`src/rtl/round_const_mem.sv`:
```
// Round-constant table: DEPTH entries preset to the AES rcon sequence, with a
// regeneration FSM. Optional stored parity is enabled by ROUND_CONST_MEM_PARITY_EN.
module round_const_mem #(
  parameter int DATA_W = 8,
  parameter int DEPTH  = 10,
  parameter int ADDR_W = 4
) (
  input  logic              clk,
  input  logic              rst,
  input  logic              wr_en,
  input  logic [ADDR_W-1:0] wr_addr,
  input  logic [DATA_W-1:0] wr_data,
  input  logic              rd_en,
  input  logic [ADDR_W-1:0] rd_addr,
  output logic [DATA_W-1:0] rd_data,
  output logic              rd_valid,
  output logic              addr_err,
  input  logic              gen_start,
  output logic              busy,
  output logic              gen_done,
  output logic              par_err,
  output logic              dbg_state
);

  // Handshake: rd_en/wr_en are single-cycle requests sampled on the rising
  // edge while IDLE; every accepted read answers with a one-cycle rd_valid.
  typedef enum logic {ST_IDLE = 1'b0, ST_GEN = 1'b1} state_e;

  localparam logic [ADDR_W:0]   DEPTH_L  = (ADDR_W+1)'(DEPTH);
  localparam logic [ADDR_W-1:0] LAST_IDX = ADDR_W'(DEPTH-1);
  localparam logic [ADDR_W-1:0] ONE      = ADDR_W'(1);

  function automatic logic [DATA_W-1:0] rcon(input int idx);
    logic [7:0] c;
    c = 8'h01;
    for (int k = 1; k < 16; k++) begin
      if (k <= idx) c = {c[6:0], 1'b0} ^ (c[7] ? 8'h1B : 8'h00);
    end
    return DATA_W'(c);
  endfunction

  state_e            state_q, state_d;
  logic [ADDR_W-1:0] gen_idx_q, gen_idx_d;
  logic [DATA_W-1:0] mem_q [DEPTH];
  logic [DATA_W-1:0] mem_d [DEPTH];
  logic [DATA_W-1:0] rd_data_q, rd_data_d;
  logic              rd_valid_q, rd_valid_d;
  logic              addr_err_q, addr_err_d;
  logic              gen_done_q, gen_done_d;
  logic              wr_ok, rd_ok;

  assign wr_ok = ({1'b0, wr_addr} < DEPTH_L);
  assign rd_ok = ({1'b0, rd_addr} < DEPTH_L);

`ifdef ROUND_CONST_MEM_PARITY_EN
  logic par_q [DEPTH];
  logic par_d [DEPTH];
  logic par_err_q, par_err_d;
`endif

  always_comb begin
    state_d    = state_q;
    gen_idx_d  = gen_idx_q;
    mem_d      = mem_q;
    rd_data_d  = rd_data_q;
    rd_valid_d = 1'b0;
    addr_err_d = 1'b0;
    gen_done_d = 1'b0;
`ifdef ROUND_CONST_MEM_PARITY_EN
    par_d      = par_q;
    par_err_d  = 1'b0;
`endif
    case (state_q)
      ST_IDLE: begin
        // Read uses mem_q, so a same-address write in this cycle is not seen.
        if (wr_en) begin
          if (wr_ok) begin
            mem_d[wr_addr] = wr_data;
`ifdef ROUND_CONST_MEM_PARITY_EN
            par_d[wr_addr] = ^wr_data;
`endif
          end else begin
            addr_err_d = 1'b1;
          end
        end
        if (rd_en) begin
          rd_valid_d = 1'b1;
          if (rd_ok) begin
            rd_data_d = mem_q[rd_addr];
`ifdef ROUND_CONST_MEM_PARITY_EN
            par_err_d = (^mem_q[rd_addr]) ^ par_q[rd_addr];
`endif
          end else begin
            rd_data_d  = '0;
            addr_err_d = 1'b1;
          end
        end
        if (gen_start) begin
          state_d   = ST_GEN;
          gen_idx_d = '0;
        end
      end
      ST_GEN: begin
        mem_d[gen_idx_q] = rcon(int'(gen_idx_q));
`ifdef ROUND_CONST_MEM_PARITY_EN
        par_d[gen_idx_q] = ^rcon(int'(gen_idx_q));
`endif
        if (gen_idx_q == LAST_IDX) begin
          state_d    = ST_IDLE;
          gen_done_d = 1'b1;
        end else begin
          gen_idx_d = gen_idx_q + ONE;
        end
      end
      default: state_d = ST_IDLE;
    endcase
  end

  always_ff @(posedge clk or posedge rst) begin
    if (rst) begin
      state_q    <= ST_IDLE;
      gen_idx_q  <= '0;
      rd_data_q  <= '0;
      rd_valid_q <= 1'b0;
      addr_err_q <= 1'b0;
      gen_done_q <= 1'b0;
      for (int i = 0; i < DEPTH; i++) mem_q[i] <= rcon(i);
    end else begin
      state_q    <= state_d;
      gen_idx_q  <= gen_idx_d;
      rd_data_q  <= rd_data_d;
      rd_valid_q <= rd_valid_d;
      addr_err_q <= addr_err_d;
      gen_done_q <= gen_done_d;
      mem_q      <= mem_d;
    end
  end

`ifdef ROUND_CONST_MEM_PARITY_EN
  always_ff @(posedge clk or posedge rst) begin
    if (rst) begin
      par_err_q <= 1'b0;
      for (int i = 0; i < DEPTH; i++) par_q[i] <= ^rcon(i);
    end else begin
      par_err_q <= par_err_d;
      par_q     <= par_d;
    end
  end
  assign par_err = par_err_q;
`else
  assign par_err = 1'b0;
`endif

  assign rd_data   = rd_data_q;
  assign rd_valid  = rd_valid_q;
  assign addr_err  = addr_err_q;
  assign gen_done  = gen_done_q;
  assign busy      = (state_q == ST_GEN);
  assign dbg_state = state_q;

endmodule

```
`config.mk`:
```
export PLATFORM = asap7
export DESIGN_NAME = round_const_mem
export DESIGN_NICKNAME = d
export VERILOG_FILES = /design/src/rtl/round_const_mem.sv
export SDC_FILE = /design/constraint.sdc
export NUM_CORES = 1
export LEC_CHECK = 0
export ABC_CLOCK_PERIOD_IN_PS = 595
export BUFFER_PORTS_ARGS = -buffer_cell BUFx2_ASAP7_75t_R
export CAP_MARGIN = 20
export CORE_UTILIZATION = 60
export CORNER = TC
export DETAILED_ROUTE_END_ITERATION = 7
export PLACE_DENSITY = 0.81
export SYNTH_ARGS = -nofsm -noshare
export SYNTH_HDL_FRONTEND = slang
export SYNTH_SLANG_ARGS = --single-unit
```
`constraint.sdc`:
```
# times in ps, capacitances in fF
create_clock -name clk -period 595 [get_ports clk]
set_clock_uncertainty 15 [all_clocks]
set_input_delay 59.5 -clock clk [delete_from_list [all_inputs] [get_ports clk]]
set_output_delay 59.5 -clock clk [all_outputs]
set_load 0.5 [all_outputs]
```
# --- Word-level counts from Yosys, hierarchy flattened ---
# Cells that the tools add are included.
classes:
  addsub: 1
  n_lt_le_gt_ge: 22
  eq_ne: 5
  mux: 72
  bitwise: 18
  reduce_logical: 5
op_table:
  columns: ["cell", "count"]
  rows:
  - ["two-way mux 8 bit", 34]
  - ["bitwise mux 80 bit", 2]
  - ["two-way mux 80 bit", 2]
  - ["one-hot mux 80 bit (2 select lines)", 1]
  - ["XOR 8 x 5 -> 8 bit", 14]
  - ["two-way mux 5 bit", 14]
  - ["demux 8 bit (select 4 bit)", 2]
  - ["binary-select mux 8 bit (select 4 bit)", 1]
  - ["<= comparator 4 bit (first input constant)", 8]
  - ["<= comparator 3 x 4 -> 1 bit (first input constant)", 4]
  - ["greater-or-equal comparator 5 bit (second input constant)", 3]
  - ["inverter 4 -> 5 bit", 3]
  - ["two-way mux 1 bit", 11]
  - ["less-than comparator 5 x 1 -> 1 bit (second input constant)", 2]
  - ["<= comparator 2 x 4 -> 1 bit (first input constant)", 2]
  - ["less-than comparator 4 bit (second input constant)", 2]
  - ["two-way mux 4 bit", 2]
  - ["!= test 2 bit (second input constant)", 4]
  - ["one-hot mux 4 bit (2 select lines)", 1]
  - ["AND reduction 2 bit", 3]
  - ["adder 4 x 1 -> 4 bit (second input constant)", 1]
  - ["== test 4 bit (second input constant)", 1]
  - ["<= comparator 1 x 4 -> 1 bit (first input constant)", 1]
  - ["logical AND 1 bit", 2]
  - ["3 further kinds", 3]
word_totals:
  regBits: 96
  inputBits: 21
  elab_cells: 139

# --- Logic depth before layout (Yosys ltp) ---
# Gate-level depths: netlist (run 1).
logic_depth:
  ltp_word: 61
  mapped_depth: 6
  depth_no_buf: 5

# --- Worst setup path after synthesis (run 1) ---
# Ideal clock, no wire load.
synth_path:
  path_kind: "input -> register"
  start: "input port wr_addr[1]"
  end: "register mem_q[5] (netlist bit)"
  setup_ps: 27.7
  arrival_ps: 215.3
  required_time_ps: 552.3
  slack_ps: 337.0
  stages: 6
  n_path_buf: 2
  path_cell_list: "BUFx6f -> OA21x2 -> OAI21x1 -> BUFx6f -> OAI21x1 -> AOI22x1"
synth_between:
  elab_chain_cells: 9
  elab_cells_between_ends: 13
synth_rtl:
  columns: ["item", "line_no", "source"]
  rows:
  - ["start: declaration", "11", "input logic [ADDR_W-1:0] wr_addr,"]
  - ["inverter 4 -> 5 bit (implied by the code)", "78", "mem_d[wr_addr] = wr_data;"]
  - ["greater-or-equal comparator 5 bit (implied by the code) or less-than comparator 5 x 1 -> 1 bit (tied branches)", "78", null]
  - ["logical AND 1 bit (implied by the code)", "78", null]
  - ["two-way mux 8 bit (implied by the code)", "78", null]
  - ["demux 8 bit (select 4 bit)", "78", null]
  - ["bitwise mux 80 bit", "78", null]
  - ["two-way mux 80 bit", "77", "if (wr_ok) begin"]
  - ["two-way mux 80 bit", "76", "if (wr_en) begin"]
  - ["one-hot mux 80 bit (2 select lines)", "73", "case (state_q)"]
  - ["end signal: assignment", "135", "mem_q <= mem_d;"]
  - ["end: declaration", "44", "logic [DATA_W-1:0] mem_q [DEPTH];"]
# Several ways; a longest one is shown, not always the timed one. The select of a mux whose other input is x is not followed.
# A chain may end at the register's enable or synchronous reset.

# --- Worst setup path in the final report (run 1) ---
layout_path:
  start: "register state_q (netlist: busy)"
  end: "register rd_data_q[1] (netlist: rd_data[1])"
layout_between:
  elab_chain_cells: 2
layout_rtl:
  columns: ["item", "line_no", "source"]
  rows:
  - ["start: declaration", "42", "state_e state_q, state_d;"]
  - ["start signal: assignment", "129", "state_q <= state_d;"]
  - ["inverter 1 bit", null, null]
  - ["AND reduction 2 bit (no source line)", null, null]
  - ["end signal: assignment", "131", "rd_data_q <= rd_data_d;"]
  - ["end: declaration", "46", "logic [DATA_W-1:0] rd_data_q, rd_data_d;"]
# No other way between the ends.

==> summary by stage, run 1 <==
Clocking
Clock latency on the worst-skew pair, taken at its later pin, is 68 ps. The deepest level of the CTS H-tree is 3. The CTS tree is done. The tree is rooted in a BUFx4. The post-cts sizing count is 0. The number of buffers inserted by hold repair at cts is 0.

The clock transition at the register clock pins on the worst setup and hold paths after CTS is 29 ps. The maximum clock insertion buffer count is 2. Post-CTS timing repair inserted 0 buffers for setup. The clock net in this run drives a total of 96 sinks. The number of buffers added by the clock tree synthesis step is 9.

Hold path
The path class of the tightest hold or removal check is input port to async pin.

STA
The transition time at the pin with the least slew margin is 230.1 ps. The final max-slew violation count is 0. The fraction of the cycle the final worst path needs is 63.13%. The worst path in the final design needs a cycle of 375.6 ps, including I/O delays and setup. Setup repair after global routing left no endpoint under its margin. The highest achievable clock rate is 2662 MHz. The setup violation total in the final timing report is 0. The final count of hold timing violations is 0. The worst path setup slack after routing is 219.4 ps. The worst slew slack as a fraction of its limit is 28.09%. Setup total negative slack on the finished layout was measured at 0 ps.

Synthesis
Synthesis inferred 96 register bits. The distinct cell type count after synthesis is 34. The register area share after synthesis is 45.47%.

After synthesis, the mean cell area works out to 0.1407 sq um. For this run, the number of Yosys warnings is 1. The synthesized netlist occupies a cell area of 80.03 sq um. Synthesis produced 569 cells.

Setup path
The largest fanout of any net on the critical path is 78. The worst flop-to-flop path startpoint is busy. The type of element capturing the critical path is a flop.

By startpoint and endpoint, the worst setup path is classified as flop to flop. The critical path data required time is 643 ps. The destination of the worst register-to-register timing path is rd_data[1].

The worst-case reg-to-reg path depth is 5. The critical path arrival is 424 ps. STA classifies the critical path startpoint as a flop. Across all register-to-register paths, the minimum setup slack is 219 ps.

Cells and area
For this run, the share of the core covered by cells in the final layout is 67.44%. The area growth from synthesis to layout is 9.910%. The register cell area after layout is 36.39 sq um.

Counting the fill cells in the layout gives 694. The number of antenna diodes in the final layout is 0. The top cell types in the final layout, fill and taps aside, are DFFASRHQNx1 (96), TIEHIx1 (96), INVx1 (95).

The number of nets in the finished design is 693. Of the cells placed in the final design, the portion with a size suffix greater than 1 is 25.41%. The area occupied by multi-input gates is 35.81 sq um.

Route
The number of DRC markers in iteration 0 is 245. The via count is 6006. Wires add up to 1820 um.

Dividing the detail-routed wire length by the instance count gives 2.392 um. The antenna violation net count after detailed routing is 0. The via-per-instance ratio is 7.892. The first detailed-routing pass ran for 4 iterations. The number of DRC violations after detailed routing is 0.

Place
The HPWL reported at the end of detailed placement is 1261 um. The routability-driven placement congestion ratio is 0.5813. The number of buffers inserted by port buffering is 33. The worst-case setup slack after placement is 185.5 ps.

Outcome
The run finished with clean final reports.

GRT
Global routing finished with a remaining overflow of 0. The first global-routing pass estimated 2823 um of wire. For this run, the total global-route usage over all layers was measured as 12.54%. Entering global routing, the biggest net connects 79 pins. The number of global-route vias before repair is 5213.

Die
The area of the placeable core is 130.4 sq um. The number of rows created at floorplan is 42. The count of pins on the block boundary is 35. The horizontal die dimension is 13.55 um. The die outline height is 13.55 um. The effective utilization at floorplan is 61.36%. The die covers 183.6 sq um.

Pwr
Dividing total power by cell area gives a power density of 7139 nW/um^2. The maximum vdd ir drop is 0.002291 V. The leakage power is 0.05942 uW.

Job
Across the run, the number of max-cap violations was 0.
==> sequential cells by signal (all words and copies together) (netlist names) <==
signal,cells
addr_err,1
busy,1
gen_done,1
gen_idx_q,4
mem_q,80
rd_data,8
rd_valid,1
==> layout make-up <==
type | count | share of cell area [%]
Sequential cell | 96 | 41.37
Multi-Input combinational cell | 332 | 40.71
Inverter | 98 | 4.940
Tie cell | 97 | 4.823
Timing Repair Buffer | 38 | 3.299
Tap cell | 84 | 2.785
Clock buffer | 10 | 1.276
Clock inverter | 6 | 0.7956
==> how the worst max path moves through the flow <==
| stage | end | slack [ps] | from | cells after the start |
|---|---|---|---|---|
| finish | rd_data[1] | 219 | busy | 5 |
| global route | rd_data[1] | 213 | busy | 5 |
| CTS | rd_data[1] | 234 | busy | 5 |
| detailed placement | mem_q[5] | 186 | wr_addr[2] | 6 |
| global placement | mem_q[5] | 192 | wr_addr[2] | 6 |
| floorplan | mem_q[11] | 128 | rst | 1 |
==> cell families after synthesis <==
kind of cell	share of synthesized area (%)
AOI/OAI and AO/OA	23.87
buffers and inverters	9.674
DFF	45.47
other	0.1093
and+or+nand+nor	20.88
==> critical path, cell delays in order, from the launching register on <==
cell         delay (ps)
DFFASRHQNx1          75
BUFx6f               45
NAND2x1              97
INVx1                57
AND4x1               30
AO221x1              31
==> cell usage after synthesis, drive strengths merged <==
cell type / n / area [sq um]
AO221: 8 / 1.166
OR5: 6 / 0.7144
DFFASRHQN: 96 / 36.39
OR3: 5 / 0.4374
OAI21: 9 / 1.050
TIELO: 1 / 0.04374
AND4: 60 / 6.313
AOI22: 4 / 0.5832
AOI221: 14 / 2.858
BUF: 41 / 3.426
OR2: 2 / 0.1750
AOI21: 11 / 1.283
AO33: 1 / 0.1458
AND5: 13 / 2.041
NAND2: 8 / 0.6998
AO22: 16 / 2.202
AO21: 94 / 8.821
OA21: 4 / 0.4082
OA211: 4 / 0.4666
OR4: 2 / 0.2041
NOR2: 17 / 1.487
INV: 98 / 4.316
AND2: 39 / 3.412
AND3: 14 / 1.225
TIEHI: 1 / 0.04374
AO32: 1 / 0.1166
==> metrics by stage <==
step	hold WS, ps	total power, uW	area [sq um]	std cells
after detailed placement	42.93	520.7	86.14	745
after global placement	42.59	515.4	86.14	745
after floorplan	40.27	489.7	84.18	664
after global routing	7.073	646.6	87.96	761
final	11.09	627.9	87.96	761
after CTS	10.62	623.7	87.96	761
==> routing by layer <==
layer  vias to the layer above  global-route usage (%)  wire [um]
M5                           0                   3.832         46
M3                         566                   24.84        905
M4                          39                   2.385        280
M6                           0                       0          0
M2                        3284                   30.67        588
M7                           -                       0          0
M1                        2117                       -          -
==> report_power, final <==
group	leakage [uW]	switching, uW	total [uW]	internal (uW)
registers	0.0150	38.8	268	230
logic	0.0424	145	252	107
clock network	0.00193	68.1	107	39.2
total	0.0594	252	628	376
No activity file was read; power rests on OpenSTA's default activity.
==> run 2, diff against run 1 <==
==> config.mk (replaced) <==
export PLATFORM = asap7
export DESIGN_NAME = round_const_mem
export DESIGN_NICKNAME = d
export VERILOG_FILES = /design/src/rtl/round_const_mem.sv
export SDC_FILE = /design/constraint.sdc
export NUM_CORES = 1
export LEC_CHECK = 0
export ABC_CLOCK_PERIOD_IN_PS = 315
export BUFFER_PORTS_ARGS = -buffer_cell BUFx2_ASAP7_75t_R
export CAP_MARGIN = 20
export CORE_UTILIZATION = 55
export CORNER = TC
export DETAILED_ROUTE_END_ITERATION = 7
export PLACE_DENSITY = 0.78
export SYNTH_ARGS = -nofsm -noshare
export SYNTH_HDL_FRONTEND = slang
export SYNTH_SLANG_ARGS = --single-unit
==> constraint.sdc (replaced) <==
# times in ps, capacitances in fF
create_clock -name clk -period 315 [get_ports clk]
set_clock_uncertainty 15 [all_clocks]
set_input_delay 31.5 -clock clk [delete_from_list [all_inputs] [get_ports clk]]
set_output_delay 31.5 -clock clk [all_outputs]
set_load 0.5 [all_outputs]
==> summary by stage, run 2 (synthesis gave the netlist of run 1 again) <==
Outcome
The run finished with clean final reports.

Die
The effective utilization at floorplan was 56.19% (-5.2 points). The die outline height is 14.06 um (+3.8%). The horizontal die dimension is 14.06 um (+3.8%). The die area is 197.7 sq um (+7.7%). The area of the placeable core was 142.4 sq um (+9.2%).

The number of rows created at floorplan came to 44 (+4.8%). The count of pins on the block boundary is 35 (unchanged).

Route
The number of DRC violations after detailed routing is 0 (unchanged). The via count is 5925 (-1.3%). The number of DRC markers in iteration 0 came to 180 (-27%). The number of detailed-route iterations in the first pass is 4 (unchanged). The final routed wirelength across all metal layers was 1763 um (-3.1%).

The antenna violation net count after detailed routing is 0 (unchanged). The via-per-instance ratio is 7.567 (-4.1%). The routed wire length per instance is 2.252 um (-5.9%).

Clocking
The CTS tree is done. The clock transition at the register clock pins on the worst setup and hold paths after CTS is 30 ps (about the same). The clock latency at the later pin of the worst-skew pair came to 67 ps (about the same). The clock root buffer is BUFx4. The maximum clock insertion buffer count is 2 (unchanged).

The number of buffers added by the clock tree synthesis step is 9 (unchanged). The total clock sinks is 96 (unchanged). The post-cts sizing count was 0 (unchanged).

The deepest level of the CTS H-tree was 3 (unchanged).

Hold path
The path class of the tightest hold or removal check is input port to async pin.

Setup path
The critical path data required time is 350 ps (-293 ps). The type of element capturing the critical path is a flop. The worst-case reg-to-reg path depth is 6 (+1). The largest fanout of any net on the critical path is 59 (-24%). The startpoint class of the critical path is a flop.

The worst setup path is of the flop to flop kind. The critical path arrival is 341 ps (-83 ps). The internal reg-to-reg setup slack is 9 ps (-210 ps).

GRT
The remaining global-route overflow is 0 (unchanged). The global routing usage summed across all routing layers is 11.24% (-1.3 points). The maximum number of pins on one net before global-route repair came to 97 (+23%). The global-route wire length before repair is 2769 um (-1.9%). The number of global-route vias before repair came to 5305 (+1.8%).

Place
The routability-driven placement congestion ratio is 0.5986 (+3.0%). The HPWL reported at the end of detailed placement is 1246 um (-1.2%). The number of buffers inserted by port buffering is 33 (unchanged). The cell total after placement is 753 (+1.1%).

STA
The final count of hold timing violations is 0 (unchanged). The final-layout setup total negative slack is 0 ps (unchanged). The highest achievable clock rate is 3268 MHz (+23%). The fraction of the cycle the final worst path needs is 97.13% (+34 points).

The setup violation total in the final timing report was 0 (unchanged). The worst slew slack as a fraction of its limit is 24.70% (-3.4 points). The time the final worst path needs with I/O delays and setup is 306.0 ps (-69.64 ps).

The transition time at the pin with the least slew margin came to 241.0 ps (+10.84 ps). The final max-slew violation count is 0 (unchanged). Setup repair after global routing left no endpoint under its margin. The final hold slack is 0.4671 ps (-10.63 ps).

Cells and area
The diode insertion count for antenna repair is 0 (unchanged). The flip-flop count of the largest register after layout is 80 (unchanged). The number of nets in the finished design was 712 (+2.7%). The register bank with the most flops is mem_q.

In the layout the commonest cells are DFFASRHQNx1 (96), TIEHIx1 (96), INVx1 (95). The register cell area after layout is 36.39 sq um (unchanged). The final cell count without fillers was 783 (+2.9%). The area growth from synthesis to layout is 12.15%. The area occupied by multi-input gates is 35.81 sq um (unchanged).

The share of layout cells above drive strength 1 is 27.34% (+1.9 points). The utilization after layout is 63.02% (-4.4 points). The count of fill cells added during filler insertion is 758 (+9.2%).

Pwr
The leakage power is 0.06225 uW (+4.8%). The power per unit of standard cell area is 13310 nW/um^2 (+86%). The maximum vdd ir drop is 0.003306 V (+44%).

Job
The number of max-cap violations was 0 (unchanged).
==> run 2: cell types whose count changed in the layout (fill, tap and decap cells not counted), sizes merged <==
cell | before | now
CKINVDC | 1 | 0
INV | 103 | 102
BUF | 48 | 68
==> run 2: power by group <==
part           total [uW]  internal, uW  switching (uW)
logic                 485           216             269
registers             506           434            72.6
clock network         203          79.3             123
==> run 2: worst paths after layout <==
check                       endpoint  startpoint
max                        mem_q[37]        busy
min                         mem_q[6]         rst
max reg2reg                mem_q[37]        busy
min reg2reg                mem_q[65]   mem_q[65]
max in group asynchronous   mem_q[1]         rst
min in group clk           mem_q[41]  wr_data[1]
==> run 2: routing by layer <==
layer  track usage [%]  wire, um  vias up
M7                   0         0        -
M6                   0         0        0
M5               2.999        42        0
M4               2.489       241       47
M3               23.31       903      467
M2               26.12       575     3257
M1                   -         -     2154
==> run 2: worst max-delay path, stage by stage (launching register included) <==
cell         delay [ps]
DFFASRHQNx1          70
BUFx10               37
OAI21x1              22
BUFx6f               41
OAI21x1              28
BUFx6f               27
AOI22x1              16
==> run 2: final cells by class <==
class,count,area share (%)
clock inverters,4,0.3899
repair buffers,57,5.328
multi-input cells,332,39.90
well taps,88,2.859
flip-flops and latches,96,40.55
tie cells,97,4.727
clock buffers,11,1.413
inverters,98,4.841
==> run 2: per-stage QoR <==
stage	setup WS, ps	power, uW	area (sq um)
after global routing	7.515	1237	89.75
after global placement	17.20	980.6	86.96
final	9.032	1194	89.75
after detailed placement	14.04	988.2	86.96
after floorplan	62.70	924.4	84.20
after CTS	15.93	1186	89.52
==> run 2: timing repair <==
item,CTS,global route
endpoints found under the setup margin,0,8
hold buffers,13,0
setup buffers,0,2
hold endpoints to repair,114,0
==> run 3, diff against run 2 <==
--- a/config.mk
+++ b/config.mk
@@ -8,10 +8,9 @@
 export ABC_CLOCK_PERIOD_IN_PS = 315
 export BUFFER_PORTS_ARGS = -buffer_cell BUFx2_ASAP7_75t_R
 export CAP_MARGIN = 20
-export CORE_UTILIZATION = 55
+export CORE_UTILIZATION = 35
 export CORNER = TC
 export DETAILED_ROUTE_END_ITERATION = 7
-export PLACE_DENSITY = 0.78
 export SYNTH_ARGS = -nofsm -noshare
 export SYNTH_HDL_FRONTEND = slang
 export SYNTH_SLANG_ARGS = --single-unit
==> summary by stage, run 3 (synthesis gave the netlist of run 1 again) <==
Outcome
The flow ran to the end, and the final reports show no timing, DRC or antenna violations.

Route
The number of DRC markers in iteration 0 was 179 (-0.56%). The via count came to 5915 (-0.17%). The sum of M4 wire segment lengths after detailed routing was 174 um (-28%). The number of DRC violations after detailed routing is 0 (unchanged). The routed wire length on M3 is 917 um (+1.6%). The via-per-instance ratio is 7.284 (-3.7%). The antenna violation net count after detailed routing is 0 (unchanged). The number of detailed-route iterations in the first pass was 3 (-1).

The length of routed wiring on M2 is 769 um (+34%). The final routed wirelength across all metal layers is 1897 um (+7.6%). The routed wire length per instance is 2.336 um (+3.8%).

STA
The worst slew slack as a fraction of its limit came to 48.69% (+24 points). The final count of hold timing violations is 0 (unchanged). The setup violation total in the final timing report came to 0 (unchanged). The transition time at the pin with the least slew margin was 164.2 ps (-76.76 ps). The final-layout setup total negative slack is 0 ps (unchanged). The highest achievable clock rate is 3381 MHz (+3.4%). The final hold slack is 2.640 ps (+2.173 ps). The time the final worst path needs with I/O delays and setup was 295.8 ps (-10.17 ps). The fraction of the cycle the final worst path needs came to 93.90% (-3.2 points). The final max-slew violation count is 0 (unchanged).

Setup repair after global routing left no endpoint under its margin.

Cells and area
The share of layout cells above drive strength 1 is 28.06% (+0.72 points). Compared with the post-synthesis result, the final layout area differs by 13.57%. Leaving out fill and tap cells, the most frequent cells in the layout are DFFASRHQNx1 (96), TIEHIx1 (96), INVx1 (95). The number of nets in the finished design is 718 (+0.84%). The flip-flop count of the largest register after layout is 80 (unchanged).

The diode insertion count for antenna repair is 0 (unchanged). The area of all placed cells without fillers is 90.89 sq um (+1.3%). More flip-flops sit in one register than any other, and that register is mem_q. The final cell count without fillers is 812 (+3.7%).

Place
The number of buffers inserted by port buffering is 33 (unchanged). The routability-driven placement congestion ratio is 0.5781 (-3.4%). The HPWL reported at the end of detailed placement came to 1379 um (+11%). The post-detailed-placement cell area is 88.03 sq um (+1.2%). The cell total after placement is 782 (+3.9%).

GRT
The global routing usage summed across all routing layers is 7.888% (-3.4 points). The global-route wire length before repair is 2945 um (+6.4%). The number of global-route vias before repair was 5249 (-1.1%). The maximum number of pins on one net before global-route repair is 43 (-56%).

The remaining global-route overflow is 0 (unchanged).

Setup path
The critical path in this run is classified as flop to flop. The critical path arrival came to 330 ps (-11 ps). The worst-case reg-to-reg path depth was 5 (-1). The critical path data required time came to 350 ps (about the same).

Broken down by cell family, the worst path's largest delay share belongs to compound AO/OA/AOI/OAI gates. The critical path goes through BUFx6f, OAI21x1, BUFx6f, OAI21x1, AO21x2. STA classifies the critical path startpoint as a flop. The maximum single-stage delay on the critical path came to 87 ps (+17 ps). The worst-path cell with the longest stage delay is DFFASRHQNx1. The largest fanout of any net on the critical path was 41 (-31%). The worst path buffer plus inverter count came to 2 (-1).

The logic depth of the worst setup path including buffers came to 5 (-1). The type of element capturing the critical path is a flop.

Clocking
The buffers inserted during post-CTS setup optimization is 0 (unchanged). The clock transition at the register clock pins on the worst setup and hold paths after CTS is 30 ps (about the same). The number of buffers added by the clock tree synthesis step is 9 (unchanged). The clock latency at the later pin of the worst-skew pair is 67 ps (about the same).

The maximum clock insertion buffer count is 2 (unchanged). TritonCTS built the clock tree. The total clock sinks came to 96 (unchanged). CTS placed an instance of BUFx4 at the clock tree root. The deepest level of the CTS H-tree is 3 (unchanged).

Die
The die area came to 293.1 sq um (+48%). The horizontal die dimension came to 17.12 um (+22%). The count of pins on the block boundary was 35 (unchanged). The effective utilization at floorplan is 35.77% (-20 points). The die outline height came to 17.12 um (+22%). The number of rows created at floorplan is 55 (+25%). The area of the placeable core is 223.7 sq um (+57%).

Pwr
The maximum vdd ir drop is 0.003283 V (-0.71%). The power per unit of standard cell area is 13300 nW/um^2 (about the same). The leakage power is 0.06278 uW (+0.86%).

Job
The number of max-cap violations is 0 (unchanged).

Hold path
In this run the worst hold path is classified as input port to flop. The number of cells on the worst hold path is 3.
-- run 3: cell types whose count changed in the layout (fill, tap and decap cells not counted), sizes merged --
cell	before	now
INV	102	101
BUF	68	76
-- run 3: layer usage --
layer	vias to the layer above	track usage, %	part of all wire (%)
M1	2167	-	-
M2	3372	19.68	41
M3	345	15.05	48
M4	31	2.361	9.2
M5	0	1.628	1.8
M6	0	0	0
M7	-	0	0
-- run 3: worst reg2reg max path, stage delays in order (launching register included) --
cell and delay, ps:
DFFASRHQNx1 87, BUFx6f 44, OAI21x1 25, BUFx6f 37, OAI21x1 37, AO21x2 35
-- run 3: cell type report --
type                       count  area, sq um
sequential                    96        36.39
clock buffer                  13        1.575
timing repair buffer          63        5.059
clock inverter                 3       0.2624
tap                          110        3.208
fill                        1130        132.8
multi-input combinational    332        35.81
tie                           97        4.243
inverter                      98        4.345
-- run 3: what timing repair did --
action | CTS | global route
endpoints found under the hold margin | 61 | 0
hold buffers | 14 | 0
resized for setup | 0 | 0
-- run 3: through the flow --
stage	total power [uW]	worst slack, ps	util, %
after floorplan	924.4	62.70	-
after global placement	990.9	25.94	39.35
after detailed placement	996.2	22.92	39.35
after CTS	1212	21.67	40.63
after global routing	1256	10.40	40.63
final	1209	19.20	40.63
-- run 3: final timing paths --
| kind | endpoint | slack, ps | from |
|---|---|---|---|
| setup / recovery | mem_q[6] | 19 | busy |
| hold / removal | mem_q[68] | 3 | wr_data[4] |
| setup reg to reg | mem_q[6] | 19 | busy |
| hold reg to reg | mem_q[30] | 42 | mem_q[30] |
| max in group asynchronous | mem_q[56] | 161 | rst |
| min in group asynchronous | mem_q[14] | 8 | rst |
-- run 3: power breakdown --
group	internal (uW)	total (uW)	switching (uW)
Combinational	214	485	272
Sequential	434	507	72.9
Clock	96.6	217	121
Total	744	1210	465
